**src/rtl/mem_access_stage_pkg.sv**
```systemverilog
// Shared definitions for the MEM pipeline stage: state encoding,
// default widths and the word-alignment check.
package mem_access_stage_pkg;

  localparam int unsigned DEF_WIDTH     = 32;
  localparam int unsigned DEF_REGADDR_W = 5;

  // Low address bits that must be zero for a word access.
  localparam logic [1:0] ALIGN_MASK = 2'b11;

  typedef enum logic {
    MEM_IDLE   = 1'b0,
    MEM_ACCESS = 1'b1
  } mem_state_e;

  function automatic logic addr_misaligned(input logic [1:0] addr_lo);
    return (addr_lo & ALIGN_MASK) != 2'b00;
  endfunction

endpackage

```
**src/rtl/mem_access_stage_pipe_reg.sv**
```systemverilog
// Parameterised pipeline register with asynchronous reset, load enable and
// bubble-clear. Bubble-clear zeroes only the bits selected by CLR_MASK and
// holds the rest; it takes priority over the load enable.
module pipe_reg #(
  parameter int unsigned    W        = 1,
  parameter logic [W-1:0]   CLR_MASK = '1
) (
  input  logic         clk,
  input  logic         rst,
  input  logic         en,
  input  logic         clr,
  input  logic [W-1:0] d,
  output logic [W-1:0] q
);

  logic [W-1:0] q_d;
  logic [W-1:0] q_q;

  // Next value: bubble, load, or hold.
  always_comb begin
    q_d = q_q;
    if (clr) begin
      q_d = q_q & ~CLR_MASK;
    end else if (en) begin
      q_d = d;
    end
  end

  // Register with asynchronous active-high reset.
  always_ff @(posedge clk or posedge rst) begin
    if (rst) begin
      q_q <= '0;
    end else begin
      q_q <= q_d;
    end
  end

  assign q = q_q;

endmodule

```
**src/rtl/mem_access_stage.sv**
```systemverilog
// MEM stage of the 5-stage MIPS pipeline: EX/MEM register, data-memory
// req/ready access FSM, stall generation and the MEM/WB register.
module mem_access_stage
  import mem_access_stage_pkg::*;
#(
  parameter int unsigned WIDTH     = DEF_WIDTH,
  parameter int unsigned REGADDR_W = DEF_REGADDR_W
) (
  input  logic                 clk,
  input  logic                 rst,
  input  logic [WIDTH-1:0]     aluout_exe,
  input  logic [WIDTH-1:0]     writedata_exe,
  input  logic [REGADDR_W-1:0] regaddr_exe,
  input  logic                 regwrite_exe,
  input  logic                 memread_exe,
  input  logic                 memwrite_exe,
  input  logic                 memtoreg_exe,
  output logic                 dmem_req,
  output logic                 dmem_we,
  output logic [WIDTH-1:0]     dmem_addr,
  output logic [WIDTH-1:0]     dmem_wdata,
  input  logic [WIDTH-1:0]     dmem_rdata,
  input  logic                 dmem_ready,
  output logic                 stall_mem,
  output logic                 misalign_mem,
  output logic [WIDTH-1:0]     aluout_mem,
  output logic [REGADDR_W-1:0] regaddr_mem,
  output logic                 regwrite_mem,
  output logic [WIDTH-1:0]     result_wb,
  output logic [REGADDR_W-1:0] regaddr_wb,
  output logic                 regwrite_wb
);

  localparam int unsigned EXMEM_W = 2 * WIDTH + REGADDR_W + 3;
  localparam int unsigned MEMWB_W = WIDTH + REGADDR_W + 1;

  mem_state_e state_d, state_q;
  logic       misalign_d, misalign_q;

  logic memop_exe;
  logic misalign_exe;
  logic valid_memop_exe;

  logic [EXMEM_W-1:0] exmem_d, exmem_q;
  logic [MEMWB_W-1:0] memwb_d, memwb_q;

  logic [WIDTH-1:0] wdata_mem;
  logic             memwrite_mem;
  logic             memtoreg_mem;

  assign memop_exe       = memread_exe | memwrite_exe;
  assign misalign_exe    = memop_exe && addr_misaligned(aluout_exe[1:0]);
  assign valid_memop_exe = memop_exe && !misalign_exe;

  // memread is not kept in EX/MEM: a valid op is either a store (memwrite)
  // or a load, and the FSM has already decided to access at load time.
  // A misaligned entry enters with memwrite and regwrite cleared.
  assign exmem_d = {aluout_exe, writedata_exe, regaddr_exe,
                    regwrite_exe & ~misalign_exe,
                    memwrite_exe & ~misalign_exe,
                    memtoreg_exe};

  pipe_reg #(
    .W        (EXMEM_W),
    .CLR_MASK ('0)
  ) u_exmem (
    .clk (clk),
    .rst (rst),
    .en  (!stall_mem),
    .clr (1'b0),
    .d   (exmem_d),
    .q   (exmem_q)
  );

  assign {aluout_mem, wdata_mem, regaddr_mem, regwrite_mem,
          memwrite_mem, memtoreg_mem} = exmem_q;

  // Next state; stays in ACCESS when a new memory op loads on the completing edge.
  always_comb begin
    state_d = state_q;
    unique case (state_q)
      MEM_IDLE:   if (valid_memop_exe) state_d = MEM_ACCESS;
      MEM_ACCESS: if (dmem_ready && !valid_memop_exe) state_d = MEM_IDLE;
      default:    state_d = MEM_IDLE;
    endcase
  end

  // Misalignment pulse is raised only when the offending entry actually loads.
  always_comb begin
    misalign_d = !stall_mem && misalign_exe;
  end

  // State and misalignment pulse registers.
  always_ff @(posedge clk or posedge rst) begin
    if (rst) begin
      state_q    <= MEM_IDLE;
      misalign_q <= 1'b0;
    end else begin
      state_q    <= state_d;
      misalign_q <= misalign_d;
    end
  end

  assign dmem_req     = (state_q == MEM_ACCESS);
  assign stall_mem    = (state_q == MEM_ACCESS) && !dmem_ready;
  assign dmem_we      = memwrite_mem;
  assign dmem_addr    = aluout_mem;
  assign dmem_wdata   = wdata_mem;
  assign misalign_mem = misalign_q;

  // Stores never write the register file.
  assign memwb_d = {memtoreg_mem ? dmem_rdata : aluout_mem,
                    regaddr_mem,
                    regwrite_mem & ~memwrite_mem};

  pipe_reg #(
    .W        (MEMWB_W),
    .CLR_MASK (MEMWB_W'(1))
  ) u_memwb (
    .clk (clk),
    .rst (rst),
    .en  (1'b1),
    .clr (stall_mem),
    .d   (memwb_d),
    .q   (memwb_q)
  );

  assign {result_wb, regaddr_wb, regwrite_wb} = memwb_q;

endmodule

```
**config.mk**
```make
export PLATFORM = asap7
export DESIGN_NAME = mem_access_stage
export DESIGN_NICKNAME = d
export VERILOG_FILES = /design/src/rtl/mem_access_stage_pkg.sv /design/src/rtl/mem_access_stage_pipe_reg.sv /design/src/rtl/mem_access_stage.sv
export SDC_FILE = /design/constraint.sdc
export NUM_CORES = 1
export LEC_CHECK = 0
export ABC_CLOCK_PERIOD_IN_PS = 820
export BUFFER_PORTS_ARGS = -buffer_cell BUFx3_ASAP7_75t_R
export CAP_MARGIN = 20
export CORE_MARGIN = 2
export CORE_UTILIZATION = 40
export CORNER = BC
export DETAILED_ROUTE_END_ITERATION = 6
export PLACE_DENSITY = 0.67
export REMOVE_ABC_BUFFERS = 1
export SLEW_MARGIN = 20
export SYNTH_ARGS = -nofsm -noshare
export SYNTH_HDL_FRONTEND = slang
export SYNTH_SLANG_ARGS = --single-unit
```
**constraint.sdc**
```tcl
# times in ps, capacitances in fF
create_clock -name clk -period 820 [get_ports clk]
set_input_delay 246 -clock clk [delete_from_list [all_inputs] [get_ports clk]]
set_output_delay 246 -clock clk [all_outputs]
set_load 1 [all_outputs]
```
# [Yosys cells after proc, flatten, opt, wreduce, memory -nomap -nowiden]
# Index checks and enable logic that the tools add are counted.
[totals] elab_cells=27 regBits=112 in_bits=108 out_inout_bits=144
[op_classes] n_bitwise=7 reduce_logical=10 mux=5
[op_table] op="$mux 32" count=1
[op_table] op="$logic_and 1x1->1" count=5
[op_table] op="$logic_not 1->1" count=4
[op_table] op="$and 1x1->1" count=3
[op_table] op="$mux 1" count=3
[op_table] op="$not 1->1" count=3
[op_table] op="$pmux 1 s2" count=1
[op_table] op="$reduce_bool 2->1" count=1
[op_table] op="$or 1x1->1" count=1

# [Depth between registers and ports, before layout]
# Gate-level depths: netlist of run 1.
[logic_depth] ltp_word=8 ltp_mapped=6 depth_no_buf=4

# [By module]
# Synthesis of run 1 repeated with hierarchy kept, for this count alone.
[hier_totals] hier_cells=603 area_unflattened_um2=82.712
[modules_own_cells] mod="pipe_reg at u_exmem" n_inst=1 area_each_um2=46.583 cells_each=314
[modules_own_cells] mod="pipe_reg at u_memwb" n_inst=1 area_each_um2=24.976 cells_each=168
[modules_own_cells] mod="mem_access_stage" n_inst=1 area_each_um2=11.154 cells_each=121

# [Least setup slack after synthesis of run 1]
# No wires, ideal clock.
[synth_timing] path_type="input port to output port" start="input port dmem_ready" end="output port stall_mem" arrival_time_ps=306.1 path_buffers=2 setup_slack_ps=267.9 path_stages=4 cell_sequence="OR2x6 -> INVx4 -> BUFx3 -> BUFx6f"
[synth_between] elab_chain_len=2
[synth_lines] item="start, declared" line="mem_access_stage.sv:23" text="input logic dmem_ready,"
[synth_lines] item="$logic_not 1->1" line="mem_access_stage.sv:105" text="assign stall_mem = (state_q == MEM_ACCESS) && !dmem_ready;"
[synth_lines] item="$logic_and 1x1->1" line="mem_access_stage.sv:105"
[synth_lines] item="end, declared" line="mem_access_stage.sv:24" text="output logic stall_mem,"
# Every way passes these cells.

# [Worst setup path in the final report of run 1]
# Ends and elaborated chain as after synthesis.

==> impl_metrics.yaml, run 1 <==
cells_and_area:
  area_growth_pct: 23.96
  fill_cells: 1158
  final_common_cell: "BUFx3"
  fin_nets: 999
  antenna_cells: 0
  most-common-layout-cells: "BUFx3 (252), AND2x2 (134), INVx1 (112), DFFASRHQNx1 (112), TIEHIx1 (112)"
  drive_gt1_frac: 0.5251
sta:
  finalCritPeriodShare: 0.7965
  maxSlewHeadroom: 0.3258
  tightestPinTransition_ps: 215.7
  rsz0062_at_grt: "false"
  finalHoldViolations: 0
  skew_ps: 4.817
  finalSetupViolations: 0
  final_max_slew_viol_count: 0
  fin_hold_ws_ps: 42.73
  fin_crit_ps: 653.1
  setup-tns-final_ps: 0
  fmax_mhz: 1531
  setup_slack_ps: 166.9
cts:
  cts.path.max_buffers: 2
  cts_resized: 0
  cts_tree: "built"
  cts_htree_levels: 3
  cts.sinks: 112
  cts_hold_buf: 0
  cts_setup_buffers: 0
  clkLatencyLatePin_ps: 51
  cts_buffers: 9
  cts-root-buf: "BUFx4"
  clk_pin_slew_ps: 23
worst_setup_path:
  max_stage_delay_ps: 55
  crit_required_ps: 574
  critPathSlowestCell: "INVx4"
  path_cells: "BUFx3 > OR2x6 > INVx4 > BUFx3"
  path_class: "in2out"
  critPathMaxFanout: 74
  crit_path_frequent_cell: "BUFx3"
  crit_path_start_kind: "primary input"
  end_kind: "output pin"
  cp.arrival_ps: 407
power:
  p_int_uw: 326.9
  combPwrFrac: 0.336
  power_switching_uw: 150.2
  power.density_mw_per_mm2: 4362
  swShare: 0.3147
  pwr-share-clk: 0.223
  leakagePower_nw: 54.84
  seqPwrFrac: 0.441
  vdd_ir_drop_max_uv: 1103
yosys:
  syn_avg_cell_area_um2: 0.1364
  synth-simple-area-share: 0.1775
  yosysWarnings: 1
  synthAdderAreaFrac: 0
  seq_area_frac_synth: 0.4812
  synthesis.area_um2: 88.22
  synth_comb_area_leader: "simple AND/OR/NAND/NOR gates"
  ys_types: 20
  yosys.area_share.xor_xnor: 0
  syn_inst: 647
  synth_compound_area_frac: 0.1636
  synth_seq_cells: 112
drt:
  ant_nets: 0
  vias_per_cell: 5.682
  first_pass_iters: 4
  drtIter0Drc: 79
  vias: 5699
  drt_wl_total_um: 2098
  avgRoutedWirePerCell_um: 2.092
  drc: 0
placement:
  place_ws_ps: 185.4
  portBuffers: 251
  dp_hpwl_um: 1574
  gp_congestion: 0.5423
global_route:
  grt_pass1_wl_um: 3173
  overflow: 0
  grt.total_usage: 0.07062
  grt_max_degree: 106
  grt_pass1_vias: 5501
die:
  die-area_um2: 355.4
  initial_core_util: 0.4090
  die_x_um: 18.85
  die_h_um: 18.85
  coreArea_um2: 215.7
  num_rows: 54
  io_pins: 252
min_path:
  worst_hold_path_type: "reg2reg"
flow_run:
  maxCapViolCount: 0
run_status:
  status: "finished, final reports clean"
==> critical path, delay by kind of cell <==
family	cells	cell delay, ps
buffers and inverters	3	91
AND/OR/NAND/NOR	1	33
==> kinds of logic after synthesis <==
group / after synthesis
flip-flops: 112
other: 1
AND/OR/NAND/NOR: 178
AO/OA/AOI/OAI: 111
buffers and inverters: 245
==> synth_stat cells <==
| cell type | number | area share |
|---|---|---|
| AND2x2 | 134 | 0.13 |
| BUFx2 | 117 | 0.097 |
| INVx1 | 113 | 0.056 |
| DFFASRHQNx1 | 112 | 0.48 |
| AO21x1 | 46 | 0.046 |
| NAND2x1 | 37 | 0.037 |
| OA31x2 | 32 | 0.079 |
| AO21x2 | 27 | 0.031 |
| BUFx6f | 7 | 0.012 |
| OA21x2 | 5 | 0.0058 |
| AND3x1 | 3 | 0.0030 |
| BUFx4f | 3 | 0.0040 |
| BUFx12f | 2 | 0.0059 |
| BUFx3 | 2 | 0.0020 |
| NOR2x1 | 2 | 0.0020 |
| INVx4 | 1 | 0.00099 |
| OAI22x1 | 1 | 0.0017 |
| OR2x2 | 1 | 0.00099 |
| OR2x6 | 1 | 0.0020 |
| TIEHIx1 | 1 | 0.00050 |
==> stage by stage <==
| stage | std cells | total power [mW] | utilization | area [um2] |
|---|---|---|---|---|
| 3_5_place_dp | 988 | 0.3781 | 0.4999 | 107.8 |
| 6_report | 1003 | 0.4771 | 0.5070 | 109.4 |
| 3_3_place_gp | 988 | 0.3771 | 0.4999 | 107.8 |
| 5_1_grt | 1003 | 0.4968 | 0.5070 | 109.4 |
| 4_1_cts | 1003 | 0.4822 | 0.5070 | 109.4 |
| 2_1_floorplan | 627 | 0.3041 | - | 82.48 |
==> cell type report <==
type	count	area, um2	area share
sequential	112	42.46	0.3882
inverter	114	5.045	0.04613
timing repair buffer	253	22.19	0.2029
tie	112	4.899	0.04479
multi-input combinational	289	30.09	0.2752
tap	108	3.149	0.02880
clock buffer	11	1.166	0.01067
clock inverter	4	0.3645	0.003333
==> path summary, 6_finish.rpt <==
path | startpoint | endpoint | slack [ps] | depth (start not counted)
worst max-delay path | dmem_ready | stall_mem | 167 | 4
worst min-delay path | u_exmem.q[1]$_DFFE_PP0N_ | u_memwb.q[0]$_DFF_PP0_ | 43 | 1
worst max register to register | dmem_req$_DFF_PP0_ | u_memwb.q[34]$_DFFE_PP0N_ | 495 | 4
worst min register to register | u_exmem.q[1]$_DFFE_PP0N_ | u_memwb.q[0]$_DFF_PP0_ | 43 | 1
max in group asynchronous | rst | u_exmem.q[59]$_DFFE_PP0N_ | 442 | 3
min in group asynchronous | rst | u_exmem.q[13]$_DFFE_PP0N_ | 238 | 2
==> state kept, by name, summed over array words and instances, names as in the netlist <==
signal / cells
dmem_req: 1
u_exmem.q: 72
misalign_mem: 1
u_memwb.q: 38
==> power by group through the flow <==
| stage | registers [mW] | logic (mW) | clock network (mW) |
|---|---|---|---|
| 6_report | 0.210 | 0.160 | 0.106 |
| 5_1_grt | 0.212 | 0.170 | 0.114 |
| 4_1_cts | 0.211 | 0.163 | 0.109 |
| 3_5_place_dp | 0.216 | 0.163 | 0 |
| 3_3_place_gp | 0.215 | 0.162 | 0 |
| 2_1_floorplan | 0.215 | 0.0891 | 0 |
==> metal layers <==
layer  global-route usage  wire [um]  part of all wire
M2                 0.1452        779              0.37
M3                 0.1116        798              0.38
M4                0.05757        335              0.16
M5                0.04130        184             0.088
M6                      0          0                 0
M7                      0          0                 0
Note: power is estimated with default switching activity, not from simulation.
==> run 2, diff against run 1 <==
--- a/config.mk
+++ b/config.mk
@@ -5,14 +5,15 @@
 export SDC_FILE = /design/constraint.sdc
 export NUM_CORES = 1
 export LEC_CHECK = 0
-export ABC_CLOCK_PERIOD_IN_PS = 820
+export ABC_AREA = 1
+export ABC_CLOCK_PERIOD_IN_PS = 530
 export BUFFER_PORTS_ARGS = -buffer_cell BUFx3_ASAP7_75t_R
 export CAP_MARGIN = 20
 export CORE_MARGIN = 2
 export CORE_UTILIZATION = 40
 export CORNER = BC
 export DETAILED_ROUTE_END_ITERATION = 6
-export PLACE_DENSITY = 0.67
+export PLACE_DENSITY = 0.69
 export REMOVE_ABC_BUFFERS = 1
 export SLEW_MARGIN = 20
 export SYNTH_ARGS = -nofsm -noshare
==> constraint.sdc (replaced) <==
# times in ps, capacitances in fF
create_clock -name clk -period 530 [get_ports clk]
set_input_delay 159 -clock clk [delete_from_list [all_inputs] [get_ports clk]]
set_output_delay 159 -clock clk [all_outputs]
set_load 1 [all_outputs]
==> impl_metrics.yaml, run 2 <==
die:
  die-area_um2: 373.7
  io_pins: 252
  die_h_um: 19.33
  num_rows: 56
  initial_core_util: 0.4084
  coreArea_um2: 230.2
  die_x_um: 19.33
cts:
  clkLatencyLatePin_ps: 50
  cts-root-buf: "BUFx4"
  cts_htree_levels: 3
  cts_setup_buffers: 0
  clk_pin_slew_ps: 22
  cts.sinks: 112
  cts_hold_buf: 0
  cts_tree: "built"
  cts_buffers: 9
  cts_resized: 0
  cts.path.max_buffers: 2
cells_and_area:
  finalCoreUtilization: 0.5046
  fin_nets: 1072
  area_growth_pct: 23.55
  drive_gt1_frac: 0.2900
  most-common-layout-cells: "BUFx3 (256), INVx1 (144), NOR2x1 (137), DFFASRHQNx1 (112), TIEHIx1 (112)"
  antenna_cells: 0
  largest_register_ffs: 72
  final_common_cell: "BUFx3"
placement:
  portBuffers: 251
  dp_hpwl_um: 1697
  gp_congestion: 0.5451
global_route:
  grt_pass1_vias: 5664
  grt_max_degree: 108
  grt.total_usage: 0.06811
  grt_pass1_wl_um: 3217
  overflow: 0
worst_setup_path:
  cp.arrival_ps: 199
  worstSetupEndpoint: "stall_mem"
  path_cells: "BUFx3 > NOR2x2 > BUFx3"
  worst_r2r_endpoint: "u_memwb.q[3]$_DFFE_PP0N_"
  reg2regPathDepth: 7
  critPathSlowestCell: "BUFx3"
  path_class: "in2out"
  end_kind: "output pin"
  crit_path_frequent_cell: "BUFx3"
  crit_buf_inv: 2
  r2r_setup_slack_ps: 202
  critPathMaxFanout: 2
  cp.depth: 3
  path_delay_family: "buffers and inverters"
  r2r-start: "dmem_req$_DFF_PP0_"
  startpoint: "dmem_ready"
  crit_path_start_kind: "primary input"
  crit_required_ps: 371
  max_stage_delay_ps: 18
min_path:
  worst_hold_path_type: "reg2reg"
  worstHoldStart: "u_exmem.q[40]$_DFFE_PP0N_"
power:
  total_power_uw: 791.7
  leakagePower_nw: 53.73
  vdd_ir_drop_max_uv: 2423
  power.density_mw_per_mm2: 6815
sta:
  finalSetupViolations: 0
  tightestPinTransition_ps: 215.2
  fmax_mhz: 2791
  maxSlewHeadroom: 0.3274
  fin_crit_ps: 358.2
  rsz0062_at_grt: "false"
  finalHoldViolations: 0
  finalCritPeriodShare: 0.6759
  final_max_slew_viol_count: 0
  setup-tns-final_ps: 0
  skew_ps: 3.815
yosys:
  seq_area_frac_synth: 0.4515
  synth_top_area_frac: 0.4515
  ys_types: 18
  syn_avg_cell_area_um2: 0.1311
  synth_area_leaders: "DFFASRHQNx1 (45%), NOR2x1 (13%), AOI21x1 (13%)"
  async_flop_share: 1.000
  synth_top_area_cell: "DFFASRHQNx1"
  synth_seq_cells: 112
  synth_commonest_cells: "INVx1 (145), NOR2x1 (137), BUFx2 (119)"
  synthesis.area_um2: 94.03
  yosysWarnings: 1
  ys.flop_type: "DFFASRHQNx1"
  yosysMostFrequentCell: "INVx1"
  syn_inst: 717
drt:
  vias: 6135
  drc: 0
  route.m3.wl_um: 825
  drtIter0Drc: 98
  first_pass_iters: 3
  vias_per_cell: 5.675
  avgRoutedWirePerCell_um: 1.963
  drt_wl_total_um: 2122
  ant_nets: 0
  wl_m4_um: 374
  drt-m2-wl_um: 782
run_status:
  status: "finished, final reports clean"
flow_run:
  maxCapViolCount: 0
## run 2: layout make-up
class                           count  area [um2]
Timing Repair Buffer              261       23.30
Fill cell                        1235       114.1
Tap cell                          112       3.266
Tie cell                          112       4.899
Clock buffer                       12       1.618
Multi-Input combinational cell    322       33.85
Sequential cell                   112       42.46
Inverter                          146       6.415
Clock inverter                      4      0.3645
## run 2: how the worst min path moves through the flow
stage | cells after the start | slack [ps] | end
3_3_place_gp | 1 | 39 | u_exmem.q[50]$_DFFE_PP0N_
4_1_cts | 1 | 40 | u_exmem.q[40]$_DFFE_PP0N_
2_1_floorplan | 1 | 38 | u_exmem.q[10]$_DFFE_PP0N_
3_5_place_dp | 1 | 39 | u_exmem.q[30]$_DFFE_PP0N_
6_report | 1 | 39 | u_exmem.q[40]$_DFFE_PP0N_
5_1_grt | 1 | 40 | u_exmem.q[47]$_DFFE_PP0N_
## run 2: worst register-to-register path: stages, from the launching register on
cell,delay (ps)
DFFASRHQNx1,45
BUFx3,39
NOR2x2,19
BUFx3,37
BUFx6f,51
BUFx16f,55
NAND2x1,66
OAI21x1,11
## run 2: power breakdown
| group | internal, mW | switching [mW] | total (mW) | leakage, nW |
|---|---|---|---|---|
| logic | 0.124 | 0.140 | 0.264 | 38.7 |
| registers | 0.310 | 0.0251 | 0.335 | 13.4 |
| clock network | 0.0846 | 0.109 | 0.193 | 1.65 |
## run 2: kinds of logic (layout without fill, tap and decap cells)
group | count (synthesis) | after routing | synth area share
and+or+nand+nor | 210 | 210 | 0.2208
buffers and inverters | 282 | 423 | 0.1879
DFF | 112 | 112 | 0.4515
other | 1 | 112 | 0.0004652
AOI/OAI and AO/OA | 112 | 112 | 0.1392
## run 2: per-layer routing
metal  share of wire  GRT usage  vias up
M3              0.39     0.1107      405
M7                 0          0        -
M5             0.066    0.02476        0
M1                 -          -     2399
M6                 0          0        0
M2              0.37     0.1465     3209
M4              0.18    0.05941      122
## run 2: stage by stage
| step | instance area [um2] | hold WS, ps | setup slack [ps] | cells |
|---|---|---|---|---|
| 2_1_floorplan | 87.61 | 38.03 | -158.8 | 692 |
| 3_3_place_gp | 113.9 | 39.05 | 156.9 | 1064 |
| 3_5_place_dp | 113.9 | 39.28 | 150.4 | 1064 |
| 4_1_cts | 115.9 | 39.81 | 170.6 | 1080 |
| 5_1_grt | 116.2 | 40.45 | 168.8 | 1081 |
| 6_report | 116.2 | 39.34 | 171.8 | 1081 |
==> run 3, diff against run 2 <==
--- a/config.mk
+++ b/config.mk
@@ -5,15 +5,15 @@
 export SDC_FILE = /design/constraint.sdc
 export NUM_CORES = 1
 export LEC_CHECK = 0
-export ABC_AREA = 1
-export ABC_CLOCK_PERIOD_IN_PS = 530
+export ABC_AREA = 0
+export ABC_CLOCK_PERIOD_IN_PS = 340
 export BUFFER_PORTS_ARGS = -buffer_cell BUFx3_ASAP7_75t_R
 export CAP_MARGIN = 20
 export CORE_MARGIN = 2
 export CORE_UTILIZATION = 40
 export CORNER = BC
 export DETAILED_ROUTE_END_ITERATION = 6
-export PLACE_DENSITY = 0.69
+export PLACE_DENSITY = 0.67
 export REMOVE_ABC_BUFFERS = 1
 export SLEW_MARGIN = 20
 export SYNTH_ARGS = -nofsm -noshare
==> constraint.sdc (replaced) <==
# times in ps, capacitances in fF
create_clock -name clk -period 340 [get_ports clk]
set_input_delay 102 -clock clk [delete_from_list [all_inputs] [get_ports clk]]
set_output_delay 102 -clock clk [all_outputs]
set_load 1 [all_outputs]
==> impl_metrics.yaml, run 3 (synthesis results as in run 1) <==
cells_and_area:
  most-common-layout-cells: "BUFx3 (255), AND2x2 (134), INVx1 (112), DFFASRHQNx1 (112), TIEHIx1 (112)"
  register_area_um2: 42.46
  area_growth_pct: 25.05
  fill_cells: 1126
  antenna_cells: 0
  final_common_cell: "BUFx3"
  largest_register_ffs: 72
  fin_nets: 1005
  multiInputGateArea_um2: 30.09
  drive_gt1_frac: 0.5288
  finalCoreUtilization: 0.5114
drt:
  ant_nets: 0
  vias: 5846
  drtIter0Drc: 84
  vias_per_cell: 5.788
  avgRoutedWirePerCell_um: 2.083
  drt_wl_total_um: 2104
  first_pass_iters: 4
  drc: 0
global_route:
  grt.total_usage: 0.06982
  grt_pass1_vias: 5258
  overflow: 0
  grt_max_degree: 83
  grt_pass1_wl_um: 3157
worst_setup_path:
  path_class: "in2out"
  startpoint: "dmem_ready"
  critPathMaxFanout: 4
  r2r-start: "dmem_req$_DFF_PP0_"
  crit_required_ps: 238
  cp.arrival_ps: 153
  reg2regPathDepth: 4
  r2r_setup_slack_ps: 124
  end_kind: "output pin"
  worst_r2r_endpoint: "u_memwb.q[15]$_DFFE_PP0N_"
  worstSetupEndpoint: "stall_mem"
  crit_path_start_kind: "primary input"
cts:
  clk_pin_slew_ps: 23
  clkLatencyLatePin_ps: 50
  cts_resized: 0
  cts-root-buf: "BUFx4"
  cts_setup_buffers: 0
  cts.path.max_buffers: 2
  cts_buffers: 9
  cts_tree: "built"
  cts_hold_buf: 0
  cts.sinks: 112
  cts_htree_levels: 3
die:
  initial_core_util: 0.4090
  die_h_um: 18.85
  die_x_um: 18.85
  io_pins: 252
  num_rows: 54
  die-area_um2: 355.4
  coreArea_um2: 215.7
run_status:
  status: "finished, final reports clean"
sta:
  maxSlewHeadroom: 0.4524
  skew_ps: 4.015
  finalSetupViolations: 0
  finalHoldViolations: 0
  fmax_mhz: 3915
  setup-tns-final_ps: 0
  tightestPinTransition_ps: 175.2
  finalCritPeriodShare: 0.7512
  fin_crit_ps: 255.4
  final_max_slew_viol_count: 0
  rsz0062_at_grt: "false"
power:
  vdd_ir_drop_max_uv: 3032
  p_int_uw: 814.0
  leakagePower_nw: 55.74
  pwr-share-clk: 0.239
  swShare: 0.3083
  combPwrFrac: 0.334
  seqPwrFrac: 0.427
  power_switching_uw: 362.8
  power.density_mw_per_mm2: 10670
placement:
  portBuffers: 251
  dp_hpwl_um: 1600
  gp_congestion: 0.5400
min_path:
  whs_path_depth: 1
  worst_hold_path_type: "reg2reg"
flow_run:
  maxCapViolCount: 0
## run 3: cell count changes in the layout (fill, tap and decap cells not counted), sizes merged, moves of 2 or more
| cell | change |
|---|---|
| INV | -33 |
| AND3 | +2 |
| NOR3 | -32 |
| OA21 | +5 |
| AO21 | +73 |
| OAI21 | -9 |
| OA31 | +32 |
| AND2 | +133 |
| AOI21 | -102 |
| OR2 | +2 |
| NOR2 | -136 |
## run 3: stage by stage
stage	cell area (um2)	power (mW)	instances	setup slack, ps	hold WS [ps]
finish	110.3	1.177	1010	84.60	41.40
floorplan	82.48	0.7334	627	0.6268	39.27
CTS	110.3	1.188	1010	84.86	41.54
global route	110.3	1.221	1010	83.08	42.85
global placement	108.5	0.9118	994	84.99	39.88
detailed placement	108.5	0.9136	994	84.84	40.82
## run 3: worst max-delay path, stage by stage
cell,delay (ps)
BUFx3,10
OR2x6,19
INVx4,7
BUFx3,13
## run 3: worst min path at each step
stage	endpoint	from
5_1_grt	u_memwb.q[0]$_DFF_PP0_	u_exmem.q[1]$_DFFE_PP0N_
2_1_floorplan	u_memwb.q[0]$_DFF_PP0_	u_exmem.q[1]$_DFFE_PP0N_
3_3_place_gp	u_memwb.q[0]$_DFF_PP0_	u_exmem.q[1]$_DFFE_PP0N_
6_report	u_memwb.q[0]$_DFF_PP0_	u_exmem.q[1]$_DFFE_PP0N_
4_1_cts	u_memwb.q[0]$_DFF_PP0_	u_exmem.q[1]$_DFFE_PP0N_
3_5_place_dp	u_memwb.q[0]$_DFF_PP0_	u_exmem.q[1]$_DFFE_PP0N_
## run 3: cell type report
type	count	area share
multi-input combinational	289	0.2728
inverter	114	0.04572
tie	112	0.04440
sequential	112	0.3848
tap	108	0.02854
clock buffer	13	0.01374
timing repair buffer	259	0.2075
clock inverter	3	0.002511
## run 3: metal layers
layer / wire length [um] / global-route usage / vias up
M1: - / - / 2233
M2: 806 / 0.1532 / 3048
M3: 822 / 0.1108 / 431
M4: 318 / 0.05217 / 132
M5: 155 / 0.03419 / 2
M6: 0 / 0 / 0
M7: 0 / 0 / -
## run 3: power groups by stage
stage          Sequential, mW  Clock (mW)  Combinational (mW)
6_report                0.503       0.281               0.394
3_5_place_dp            0.515           0               0.399
4_1_cts                 0.503       0.285               0.399
3_3_place_gp            0.515           0               0.397
5_1_grt                 0.506       0.299               0.416
2_1_floorplan           0.518           0               0.215
